--- config.mk ---
export PLATFORM = ihp-sg13g2
export DESIGN_NAME = apb4_master_bridge
export DESIGN_NICKNAME = d
export VERILOG_FILES = /design/src/rtl/apb4_master_pkg.sv /design/src/rtl/apb4_tmo_cnt.sv /design/src/rtl/apb4_master_bridge.sv
export SDC_FILE = /design/constraint.sdc
export NUM_CORES = 1
export LEC_CHECK = 0
export BUFFER_PORTS_ARGS = -buffer_cell sg13g2_buf_4
export CAP_MARGIN = 20
export CELL_PAD_IN_SITES_DETAIL_PLACEMENT = 0
export CELL_PAD_IN_SITES_GLOBAL_PLACEMENT = 1
export CORE_MARGIN = 22
export CORE_UTILIZATION = 35
export CTS_CLUSTER_DIAMETER = 40
export DETAILED_ROUTE_END_ITERATION = 10
export HOLD_SLACK_MARGIN = 0.02
export PLACE_DENSITY_LB_ADDON = 0.05
export SLEW_MARGIN = 20
export SYNTH_ARGS = -nofsm -noshare
export SYNTH_HDL_FRONTEND = slang
export SYNTH_SLANG_ARGS = --single-unit
--- constraint.sdc ---
create_clock -name pclk -period 0.9 [get_ports pclk]
set_input_delay 0.045 -clock pclk [delete_from_list [all_inputs] [get_ports pclk]]
set_output_delay 0.045 -clock pclk [all_outputs]
set_load 0.1 [all_outputs]
--- src/rtl/apb4_master_pkg.sv ---
// Shared types and constants for the APB4 initiator bridge.
package apb4_master_pkg;

   typedef enum logic [1:0] {
      ST_IDLE   = 2'd0,
      ST_SETUP  = 2'd1,
      ST_ACCESS = 2'd2,
      ST_RESP   = 2'd3
   } state_e;

   localparam logic [2:0] PROT_NORMAL = 3'b000;
   localparam logic [2:0] PROT_PRIV   = 3'b001;

   // Byte-strobe width for a given data bus width.
   function automatic int unsigned APB4_STRB_W(input int unsigned data_width);
      return data_width / 8;
   endfunction

endpackage

--- src/rtl/apb4_tmo_cnt.sv ---
// Saturating ACCESS-phase wait counter; done_c flags the cycle that reaches LIMIT.
module apb4_tmo_cnt #(
   parameter int unsigned WIDTH = 8,
   parameter int unsigned LIMIT = 255
) (
   input  logic clk,
   input  logic rst_n,
   input  logic en,
   input  logic clr,
   output logic done_c
);

   localparam logic [WIDTH-1:0] CNT_MAX = '1;
   localparam logic [WIDTH-1:0] LIM_M1  = (LIMIT == 0) ? '0 : WIDTH'(LIMIT - 1);

   logic [WIDTH-1:0] cnt;

   always_ff @(posedge clk) begin
      if (!rst_n) begin
         cnt <= '0;
      end else if (clr) begin
         cnt <= '0;
      end else if (en && (cnt != CNT_MAX)) begin
         cnt <= cnt + WIDTH'(1);
      end
   end

   // The cycle whose missing pready would make the LIMIT-th wait cycle; LIMIT=0 never fires.
   assign done_c = (LIMIT != 0) && en && (cnt == LIM_M1);

endmodule

--- src/rtl/apb4_master_bridge.sv ---
// APB4 initiator: one valid/ready request in, one SETUP/ACCESS transfer out, one response back.
module apb4_master_bridge
   import apb4_master_pkg::*;
#(
   parameter int unsigned ADDR_WIDTH = 32,
   parameter int unsigned DATA_WIDTH = 32,
   parameter int unsigned TMO_WIDTH  = 8,
   parameter int unsigned TMO_CYCLES = 255
) (
   input  logic                                 pclk,
   input  logic                                 presetn,
   input  logic                                 req_valid_i,
   output logic                                 req_ready_o,
   input  logic [ADDR_WIDTH-1:0]                req_addr_i,
   input  logic                                 req_write_i,
   input  logic [DATA_WIDTH-1:0]                req_wdata_i,
   input  logic [APB4_STRB_W(DATA_WIDTH)-1:0]   req_wstrb_i,
   input  logic [2:0]                           req_prot_i,
   output logic                                 rsp_valid_o,
   input  logic                                 rsp_ready_i,
   output logic [DATA_WIDTH-1:0]                rsp_rdata_o,
   output logic                                 rsp_err_o,
   output logic                                 rsp_tmo_o,
   output logic [ADDR_WIDTH-1:0]                paddr_o,
   output logic                                 psel_o,
   output logic                                 penable_o,
   output logic                                 pwrite_o,
   output logic [DATA_WIDTH-1:0]                pwdata_o,
   output logic [APB4_STRB_W(DATA_WIDTH)-1:0]   pstrb_o,
   output logic [2:0]                           pprot_o,
   input  logic [DATA_WIDTH-1:0]                prdata_i,
   input  logic                                 pready_i,
   input  logic                                 pslverr_i
);

   state_e state;
   logic   tmo_en;
   logic   tmo_clr;
   logic   tmo_done;

   assign tmo_en  = (state == ST_ACCESS) && !pready_i;
   assign tmo_clr = (state != ST_ACCESS);

   apb4_tmo_cnt #(
      .WIDTH (TMO_WIDTH),
      .LIMIT (TMO_CYCLES)
   ) u_tmo_cnt (
      .clk    (pclk),
      .rst_n  (presetn),
      .en     (tmo_en),
      .clr    (tmo_clr),
      .done_c (tmo_done)
   );

   always_ff @(posedge pclk) begin
      if (!presetn) begin
         state       <= ST_IDLE;
         req_ready_o <= 1'b0;
         rsp_valid_o <= 1'b0;
         rsp_rdata_o <= '0;
         rsp_err_o   <= 1'b0;
         rsp_tmo_o   <= 1'b0;
         paddr_o     <= '0;
         psel_o      <= 1'b0;
         penable_o   <= 1'b0;
         pwrite_o    <= 1'b0;
         pwdata_o    <= '0;
         pstrb_o     <= '0;
         pprot_o     <= '0;
      end else begin
         case (state)
            ST_IDLE: begin
               req_ready_o <= 1'b1;
               if (req_valid_i && req_ready_o) begin
                  // Reads drive zero data/strobes; the latched fields stay put until ACCESS ends.
                  req_ready_o <= 1'b0;
                  paddr_o     <= {req_addr_i[ADDR_WIDTH-1:2], 2'b00};
                  pwrite_o    <= req_write_i;
                  pwdata_o    <= req_write_i ? req_wdata_i : '0;
                  pstrb_o     <= req_write_i ? req_wstrb_i : '0;
                  pprot_o     <= req_prot_i;
                  psel_o      <= 1'b1;
                  state       <= ST_SETUP;
               end
            end
            ST_SETUP: begin
               penable_o <= 1'b1;
               state     <= ST_ACCESS;
            end
            ST_ACCESS: begin
               // pready takes priority over a timeout landing on the same cycle.
               if (pready_i) begin
                  psel_o      <= 1'b0;
                  penable_o   <= 1'b0;
                  rsp_valid_o <= 1'b1;
                  rsp_rdata_o <= pwrite_o ? '0 : prdata_i;
                  rsp_err_o   <= pslverr_i;
                  rsp_tmo_o   <= 1'b0;
                  state       <= ST_RESP;
               end else if (tmo_done) begin
                  psel_o      <= 1'b0;
                  penable_o   <= 1'b0;
                  rsp_valid_o <= 1'b1;
                  rsp_rdata_o <= '0;
                  rsp_err_o   <= 1'b1;
                  rsp_tmo_o   <= 1'b1;
                  state       <= ST_RESP;
               end
            end
            ST_RESP: begin
               if (rsp_ready_i) begin
                  rsp_valid_o <= 1'b0;
                  req_ready_o <= 1'b1;
                  state       <= ST_IDLE;
               end
            end
            default: begin
               state <= ST_IDLE;
            end
         endcase
      end
   end

endmodule

==> flow_summary.ini, run 1 <==
[power]
pwr-share-clk_pct = 42.2
p_sw_uw = 3620
p_comb_share_pct = 14.7
peakVddDrop_uv = 9760
powerDensity_mw_per_mm2 = 960
power_leakage_uw = 0.719
intPower_uw = 13900
sw_frac_of_total_pct = 20.7
pwr-share-seq_pct = 43.0
fin_total_pwr_uw = 17500

[die]
tap_cells = 0
start_util_pct = 35.4
die_area_mm2 = 0.0433
fp-row-count = 43
ioPinCount = 220
die_x_um = 208
core_area_mm2 = 0.0266
fp.dieH_um = 208

[timing]
hold_ws_ns = -0.0141
period_share_pct = 115
fmax_mhz = 962
setup_viol = 116
relSlewSlack_pct = 92.1
setup_ws_ns = -0.139
finClkSkew_ns = 0.00608
worst_pin_slew_ns = 0.199
drv_fanout = 1
period_minus_slack_ns = 1.04
hold_viol_final = 1
drv_slew = 0
rsz0062_at_grt = true

[detailed_routing]
wl_um = 27200
drtIter0Drc = 197
post_drt_wl_per_cell_um = 24.4
avgViaCountPerCell = 4.82
drc = 0
vias = 5360
ant_nets = 0
drt_first_pass_iters = 4

[synth]
synth_seq_cells = 118
yosysTopAreaCellShare_pct = 61.4
synth_warnings = 1
yosysSeqAreaShare_pct = 61.4
syn_inst = 533
yosys-top-cells-area = dfrbpq_1, nand2_1, a21oi_1
syn_avg_cell_area_um2 = 17.7
yosys_most_used_dff = dfrbpq_1
yosysTopAreaCell = dfrbpq_1
syn_area_mm2 = 0.00942
yosysUniqueCellTypes = 28

[worst_setup_path]
worstPathArrival_ns = 1.28
path_class = register to register
cp_max_fo = 3
critPathCaptureType = register
cp.required_ns = 1.14
worstSetupStartpointType = register

[clock_network]
cts_tree = done
cts_root_buf = buf_8
cts_buffer_depth = 3
cts_buffers = 49
htree_num_levels = 5
cts_sinks = 118
clk_pin_slew_ns = 0.02
clk_latency_ns = 0.37

[final_layout]
area_delta_synth_final_pct = 93.4
layout.nets = 1213
finalNonFillerCells = 1112
drive_gt1_share_pct = 38.0
antenna_cells = 0
fin_util_pct = 68.5

[outcome]
violations = hold timing, fanout limit, setup timing
status = complete, but fails checks

[global_route]
grt_pass1_wl_um = 40100
grt_start_max_net_pins = 17
track_usage_pct = 8.39
antenna_found_initial = 0
grt_pass1_vias = 5778
gr-total-overflow = 0

[placement]
dpl.cell_count = 925
gp_congestion = 0.590
port_buffers = 215
dp_hpwl_um = 20300

[min_path]
min_path_type = input pin to register

[job]
cap_violations = 0
==> sequential cells by signal (all words and copies together) (netlist names), 2 cells and up <==
name,count
state,2
pwdata_o,32
pstrb_o,4
rsp_rdata_o,32
pprot_o,3
u_tmo_cnt.cnt,8
paddr_o,30
==> synthesized netlist by cell type, types with 3 or more instances <==
library cell / count
a21oi_1: 78
and4_1: 3
nand2_1: 141
nor3_1: 5
nand3_1: 41
buf_1: 14
buf_2: 6
a221oi_1: 4
inv_1: 39
buf_4: 3
and3_1: 5
o21ai_1: 36
buf_8: 14
nor2_1: 10
dfrbpq_1: 118
==> worst max-delay path, stage by stage (launching register included) <==
cell,delay (ns)
dfrbpq_1,0.18
buf_2,0.08
nand4_1,0.11
buf_2,0.13
nor3_2,0.16
buf_2,0.14
a21oi_2,0.07
nor2_2,0.05
==> kinds of logic (layout without fill, tap and decap cells) <==
logic type	count (synthesis)	in the layout	synth area share [%]
buffers and inverters	76	537	7.88
muxes	1	1	0.193
DFF	118	118	61.4
AOI/OAI and AO/OA	119	119	11.7
other	2	120	0.154
and+or+nand+nor	217	217	18.7
==> per-stage QoR <==
stage                     setup TNS, ns  cell area, um2  setup WS [ns]  hold slack [ns]
after floorplan                  -11.83           10500         -0.156            0.132
after global placement            -5.21           14000        -0.0873            0.205
after detailed placement          -7.28           14000         -0.115            0.209
after CTS                         -9.14           17900         -0.119           -0.111
after global routing             -17.56           18200         -0.219          0.00522
final                             -9.04           18200         -0.139          -0.0141
==> worst paths after layout <==
check                                                    from                       to  slack [ns]  cells past startpoint
worst max-delay path            u_tmo_cnt.cnt[1]$_SDFFE_PP0P_   rsp_tmo_o$_SDFFE_PN0P_       -0.14                      7
worst min register to register        paddr_o[6]$_SDFFE_PN0P_  paddr_o[6]$_SDFFE_PN0P_        0.29                      2
worst min-delay path                              req_valid_i    state[0]$_SDFFE_PN0P_       -0.01                      4
worst max register to register  u_tmo_cnt.cnt[1]$_SDFFE_PP0P_   rsp_tmo_o$_SDFFE_PN0P_       -0.14                      7
==> final cells by class <==
class / count / area (um2)
sequential: 118 / 5790
clock inverter: 10 / 54.4
inverter: 39 / 212
tie: 120 / 871
timing repair buffer: 438 / 6540
fill: 1228 / 8390
clock buffer: 50 / 1510
multi-input combinational: 337 / 3240
==> power by group through the flow <==
| stage | clock network (uW) | registers (uW) | logic (uW) |
|---|---|---|---|
| 2_1_floorplan | 0 | 8310 | 554 |
| 3_3_place_gp | 0 | 7570 | 2030 |
| 3_5_place_dp | 0 | 7580 | 2030 |
| 4_1_cts | 7490 | 7530 | 2500 |
| 5_1_grt | 7780 | 7540 | 2710 |
| 6_report | 7390 | 7530 | 2580 |
==> cell usage in the layout, fill, tap and decap left out, types with 36 or more instances in the layout <==
| master | instances |
|---|---|
| nand2_2 | 59 |
| nand3_1 | 41 |
| tiehi | 118 |
| nand2_1 | 83 |
| buf_4 | 220 |
| o21ai_1 | 36 |
| inv_1 | 49 |
| buf_1 | 55 |
| dlygate4sd3_1 | 110 |
| a21oi_1 | 61 |
| buf_8 | 54 |
| dfrbpq_1 | 111 |
==> what timing repair did <==
action | CTS | global route
endpoints found under the hold margin | 109 | 5
resized for setup | 68 | 41
pin swaps | 44 | 40
hold buffers | 109 | 1
endpoints found under the setup margin | 112 | 118
setup buffers | 12 | 8
==> metal layers <==
| layer | share of wire, % | wire length, um | vias up | global-route usage (%) |
|---|---|---|---|---|
| Metal2 | 54 | 14600 | 2396 | 20.8 |
| Metal5 | 0.011 | 3 | - | 0 |
| Metal1 | - | - | 2885 | - |
| Metal4 | 1.7 | 455 | 2 | 0 |
| Metal3 | 44 | 12100 | 77 | 13.5 |
Note: power is estimated with default switching activity, not from simulation.
==> inputs of run 2 (changes only) <==
--- a/config.mk
+++ b/config.mk
@@ -10,11 +10,13 @@
 export CELL_PAD_IN_SITES_DETAIL_PLACEMENT = 0
 export CELL_PAD_IN_SITES_GLOBAL_PLACEMENT = 1
 export CORE_MARGIN = 22
-export CORE_UTILIZATION = 35
+export CORE_UTILIZATION = 39
 export CTS_CLUSTER_DIAMETER = 40
 export DETAILED_ROUTE_END_ITERATION = 10
 export HOLD_SLACK_MARGIN = 0.02
 export PLACE_DENSITY_LB_ADDON = 0.05
+export RECOVER_POWER = 50
+export SKIP_CTS_REPAIR_TIMING = 1
 export SLEW_MARGIN = 20
 export SYNTH_ARGS = -nofsm -noshare
 export SYNTH_HDL_FRONTEND = slang
==> constraint.sdc (replaced) <==
create_clock -name pclk -period 1 [get_ports pclk]
set_input_delay 0.05 -clock pclk [delete_from_list [all_inputs] [get_ports pclk]]
set_output_delay 0.05 -clock pclk [all_outputs]
set_load 0.1 [all_outputs]
==> run 2 against run 1 <==
Count of clock-buffer cells in the layout fell by 1. First-iteration DRC count increased by 28%. Worst hold slack improved by 0.046 ns. Clock skew is essentially flat. Clock power fell by 9.9%. Combinational power is 8.9% lower. Sequential share of layout area is 0.49 points higher. Critical path type unchanged. The run ends with fanout limit, setup timing unresolved. Cell count decreased by 2.6%. Via count decreased by 1.3%. Die area is 8.1% lower. Non-clock buffer count down 28.
==> flow_summary.ini, run 2 (synthesized netlist as in run 1, its figures left out) <==
[clock_network]
clk_latency_ns = 0.37
cts_root_buf = buf_8
cts_buffers = 49
clk_pin_slew_ns = 0.02
htree_num_levels = 5
cts_tree = done
cts_buffer_depth = 3
cts_sinks = 118

[die]
core_area_mm2 = 0.0234
start_util_pct = 40.2
tap_cells = 0
ioPinCount = 220
die_x_um = 199
fp-row-count = 40
fp.dieH_um = 199
die_area_mm2 = 0.0398

[global_route]
grt_pass1_wl_um = 35600
grt_start_max_net_pins = 17
antenna_found_initial = 0
grt_pass1_vias = 5164
track_usage_pct = 8.08
gr-total-overflow = 0

[power]
powerDensity_mw_per_mm2 = 880
power_leakage_uw = 0.551
peakVddDrop_uv = 27200

[timing]
period_minus_slack_ns = 1.03
hold_viol_final = 0
setup_viol = 17
rsz0062_at_grt = true
drv_slew = 0
period_share_pct = 103
drv_fanout = 1
worst_pin_slew_ns = 0.265
relSlewSlack_pct = 89.4
finClkSkew_ns = 0.00633
setup_ws_ns = -0.0284
fmax_mhz = 972

[worst_setup_path]
cp_max_fo = 8
cp.required_ns = 1.22
cp_num_buf_inv = 3
crit_chain = buf_1, nand3b_1, nor3_2, buf_8, buf_8, nand2_1, o21ai_1
worstSetupStartpointType = register
worstPathArrival_ns = 1.25
max_stage_delay_ns = 0.18
cpMostUsedCell = buf_8
critPathTopFamily = simple AND/OR/NAND/NOR gates
path_class = register to register
slowest_stage = dfrbpq_2
critPathCaptureType = register

[outcome]
violations = fanout limit, setup timing
status = complete, but fails checks

[final_layout]
final_cell_mix = buf_4, tiehi, dfrbpq_1, dlygate4sd3_1, nand2_1
fin_util_pct = 76.5
antenna_cells = 0
layout.nets = 1185
top_regs = pwdata_o: 32 flops, rsp_rdata_o: 32 flops, paddr_o: 30 flops
final_common_cell = buf_4
drive_gt1_share_pct = 37.3
area_delta_synth_final_pct = 90.3
finish.instance_area_mm2 = 0.0179

[detailed_routing]
wl_um = 27300
dr_wl_metal4_um = 350
drc = 0
wl_metal3_um = 11700
avgViaCountPerCell = 4.89
post_drt_wl_per_cell_um = 25.2
drt-metal2-wl_um = 15200
drtIter0Drc = 252
drt_first_pass_iters = 4
ant_nets = 0
vias = 5291

[job]
cap_violations = 0

[placement]
port_buffers = 215
placed_cell_area_mm2 = 0.0136
gp_congestion = 0.596
dp_hpwl_um = 19400

[min_path]
min_path_type = input pin to register
[run 2: layout make-up]
cell class / count / area [um2]
Timing Repair Buffer: 410 / 6260
Sequential cell: 118 / 5790
Fill cell: 926 / 5510
Multi-Input combinational cell: 337 / 3240
Clock buffer: 49 / 1500
Tie cell: 120 / 871
Inverter: 39 / 212
Clock inverter: 10 / 54.4
[run 2: worst paths after layout]
check                                 start                            to  slack, ns  cells past startpoint
setup / recovery      state[0]$_SDFFE_PN0P_  rsp_rdata_o[12]$_SDFFE_PN0P_      -0.03                      7
hold / removal                  req_write_i      pwdata_o[6]$_SDFFE_PN0P_       0.03                      4
setup reg to reg      state[0]$_SDFFE_PN0P_  rsp_rdata_o[12]$_SDFFE_PN0P_      -0.03                      7
hold reg to reg   pwdata_o[17]$_SDFFE_PN0P_     pwdata_o[17]$_SDFFE_PN0P_       0.29                      2
[run 2: where the power goes]
group	internal [uW]	switching, uW
registers	6690	87.5
logic	1030	1320
clock network	4760	1900
total	12500	3300
[run 2: worst register-to-register path: cells and delay by family (launching register included)]
kind                   cells  stage delay [ns]
flip-flops                 1             0.18
AND/OR/NAND/NOR            3             0.33
buffers and inverters      3             0.30
AO/OA/AOI/OAI              1             0.06
[run 2: through the flow]
step / total power, uW / cells / hold slack, ns / setup TNS (ns) / worst slack (ns)
floorplan: 7970 / 651 / 0.137 / -3.62 / -0.0563
global placement: 8560 / 906 / 0.209 / -0.472 / -0.0323
detailed placement: 8570 / 906 / 0.212 / -1.69 / -0.0688
CTS: 15300 / 965 / -0.179 / -3.11 / -0.0899
global route: 16200 / 1083 / 0.0319 / -6.44 / -0.108
finish: 15800 / 1083 / 0.0315 / -0.116 / -0.0284
[run 2: per-layer routing]
layer   GRT usage (%)  up-vias  share of wire (%)
Metal5              0        -               0.13
Metal4          0.192        2                1.3
Metal3           13.4       42                 43
Metal2           19.3     2411                 56
Metal1              -     2836                  -
==> inputs of run 3 (changes only) <==
--- a/config.mk
+++ b/config.mk
@@ -9,6 +9,7 @@
 export CAP_MARGIN = 20
 export CELL_PAD_IN_SITES_DETAIL_PLACEMENT = 0
 export CELL_PAD_IN_SITES_GLOBAL_PLACEMENT = 1
+export CORE_ASPECT_RATIO = 1.25
 export CORE_MARGIN = 22
 export CORE_UTILIZATION = 39
 export CTS_CLUSTER_DIAMETER = 40
==> run 3 against run 2 <==
The run still ends with fanout limit, setup timing unresolved. Worst hold slack got worse by 0.017 ns. Via count increased by 0.28%. Design area decreased by 2.7%. Combinational power decreased by 3%. Clock power about the same. Largest cell class unchanged. Highest routed layer is now Metal4.
==> flow_summary.ini, run 3 (synthesized netlist as in run 1, its figures left out) <==
[worst_setup_path]
startpoint = state[0]$_SDFFE_PN0P_
path_depth = 6
cp_num_buf_inv = 2
worstPathArrival_ns = 1.32
r2r_start = state[0]$_SDFFE_PN0P_
max_stage_delay_ns = 0.19
slowest_stage = dfrbpq_2
critPathTopFamily = simple AND/OR/NAND/NOR gates
worst_r2r_endpoint = pstrb_o[1]$_SDFFE_PN0P_
r2r_cells = 6
crit_chain = nand3b_1, nor2_2, buf_8, buf_2, nand3_1, a21oi_1
path_class = register to register
worstSetupStartpointType = register
r2r_setup_slack_ns = -0.08
cp_max_fo = 8
critPathCaptureType = register
cp.required_ns = 1.23

[global_route]
grt_pass1_wl_um = 35500
grt_start_max_net_pins = 17
grt_pass1_vias = 5117
antenna_found_initial = 0
track_usage_pct = 8.03
gr-total-overflow = 0

[timing]
finClkSkew_ns = 0.00588
setup_viol = 92
worst_pin_slew_ns = 0.239
period_minus_slack_ns = 1.08
fin_tns_setup_ns = -3.66
drv_fanout = 1
hold_viol_final = 0
relSlewSlack_pct = 90.5
setup_ws_ns = -0.0806
drv_slew = 0
period_share_pct = 108
fmax_mhz = 925
rsz0062_at_grt = true

[die]
die_area_mm2 = 0.0399
fp-row-count = 45
ioPinCount = 220
die_x_um = 183
core_area_mm2 = 0.0236
fp.dieH_um = 218
start_util_pct = 39.9
tap_cells = 0

[placement]
dpl.cell_count = 911
gp_congestion = 0.608
port_buffers = 215
dp_hpwl_um = 19200

[power]
peakVddDrop_uv = 11800
powerDensity_mw_per_mm2 = 900
power_leakage_uw = 0.567

[final_layout]
top_regs = pwdata_o: 32 flops, rsp_rdata_o: 32 flops, paddr_o: 30 flops
area_delta_synth_final_pct = 85.1
fin_util_pct = 73.9
antenna_cells = 0
layout.nets = 1200
final_cell_mix = buf_4, nand2_1, tiehi, dfrbpq_1, dlygate4sd3_1
finalNonFillerCells = 1098
drive_gt1_share_pct = 32.0
fill_cells = 1020
final_common_cell = buf_4

[detailed_routing]
drt_first_pass_iters = 4
ant_nets = 0
wl_um = 27000
post_drt_wl_per_cell_um = 24.6
avgViaCountPerCell = 4.83
vias = 5306
drtIter0Drc = 202
drc = 0

[min_path]
whs_endpoint = state[0]$_SDFFE_PN0P_
min_path_type = input pin to register
worstHoldPathCells = 4
min_from = req_valid_i

[clock_network]
cts_buffers = 49
cts_buffer_depth = 3
clk_latency_ns = 0.36
clk_pin_slew_ns = 0.02
htree_num_levels = 5
cts_tree = done
cts_sinks = 118
cts_root_buf = buf_8

[outcome]
status = complete, but fails checks
violations = fanout limit, setup timing

[job]
cap_violations = 0
==> run 3: through the flow <==
stage          power (uW)  cell area [um2]  setup WS, ns  hold slack (ns)
3_3_place_gp         8590            13700       -0.0214            0.211
4_1_cts             15300            15300       -0.0966           -0.179
5_1_grt             16200            17400        -0.159          0.00538
2_1_floorplan        7970            10400       -0.0563            0.137
3_5_place_dp         8610            13700       -0.0763            0.213
6_report            15700            17400       -0.0806           0.0140
==> run 3: area by class of cell <==
class                           count  area [um2]  area share (%)
Inverter                           39         212            1.22
Clock inverter                     10        54.4           0.312
Timing Repair Buffer              425        6030            34.6
Multi-Input combinational cell    337        2980            17.1
Clock buffer                       49        1500            8.62
Tie cell                          120         871            4.99
Sequential cell                   118        5790            33.2
==> run 3: power by group <==
part           internal (uW)  switching (uW)
sequential              6690            77.7
clock                   4760            1890
combinational            995            1290
==> run 3: worst reg2reg max path: cells and delay by family (launching register included) <==
family,cells,stage delay [ns]
buf+inv,2,0.23
simple gates,3,0.45
compound gates,1,0.08
flops,1,0.19
==> run 3: worst max path at each step <==
stage                                endpoint
global route        pwdata_o[21]$_SDFFE_PN0P_
floorplan                 psel_o$_SDFFE_PN0P_
finish                pstrb_o[1]$_SDFFE_PN0P_
CTS                 pwdata_o[12]$_SDFFE_PN0P_
global placement    pwdata_o[12]$_SDFFE_PN0P_
detailed placement  pwdata_o[12]$_SDFFE_PN0P_
==> run 3: layer usage <==
metal	routed length, um	vias up	share of wire [%]	track usage [%]
Metal5	0	-	0	0
Metal4	530	0	2.0	0
Metal3	11600	63	43	13.5
Metal2	14900	2392	55	19.1
Metal1	-	2851	-	-
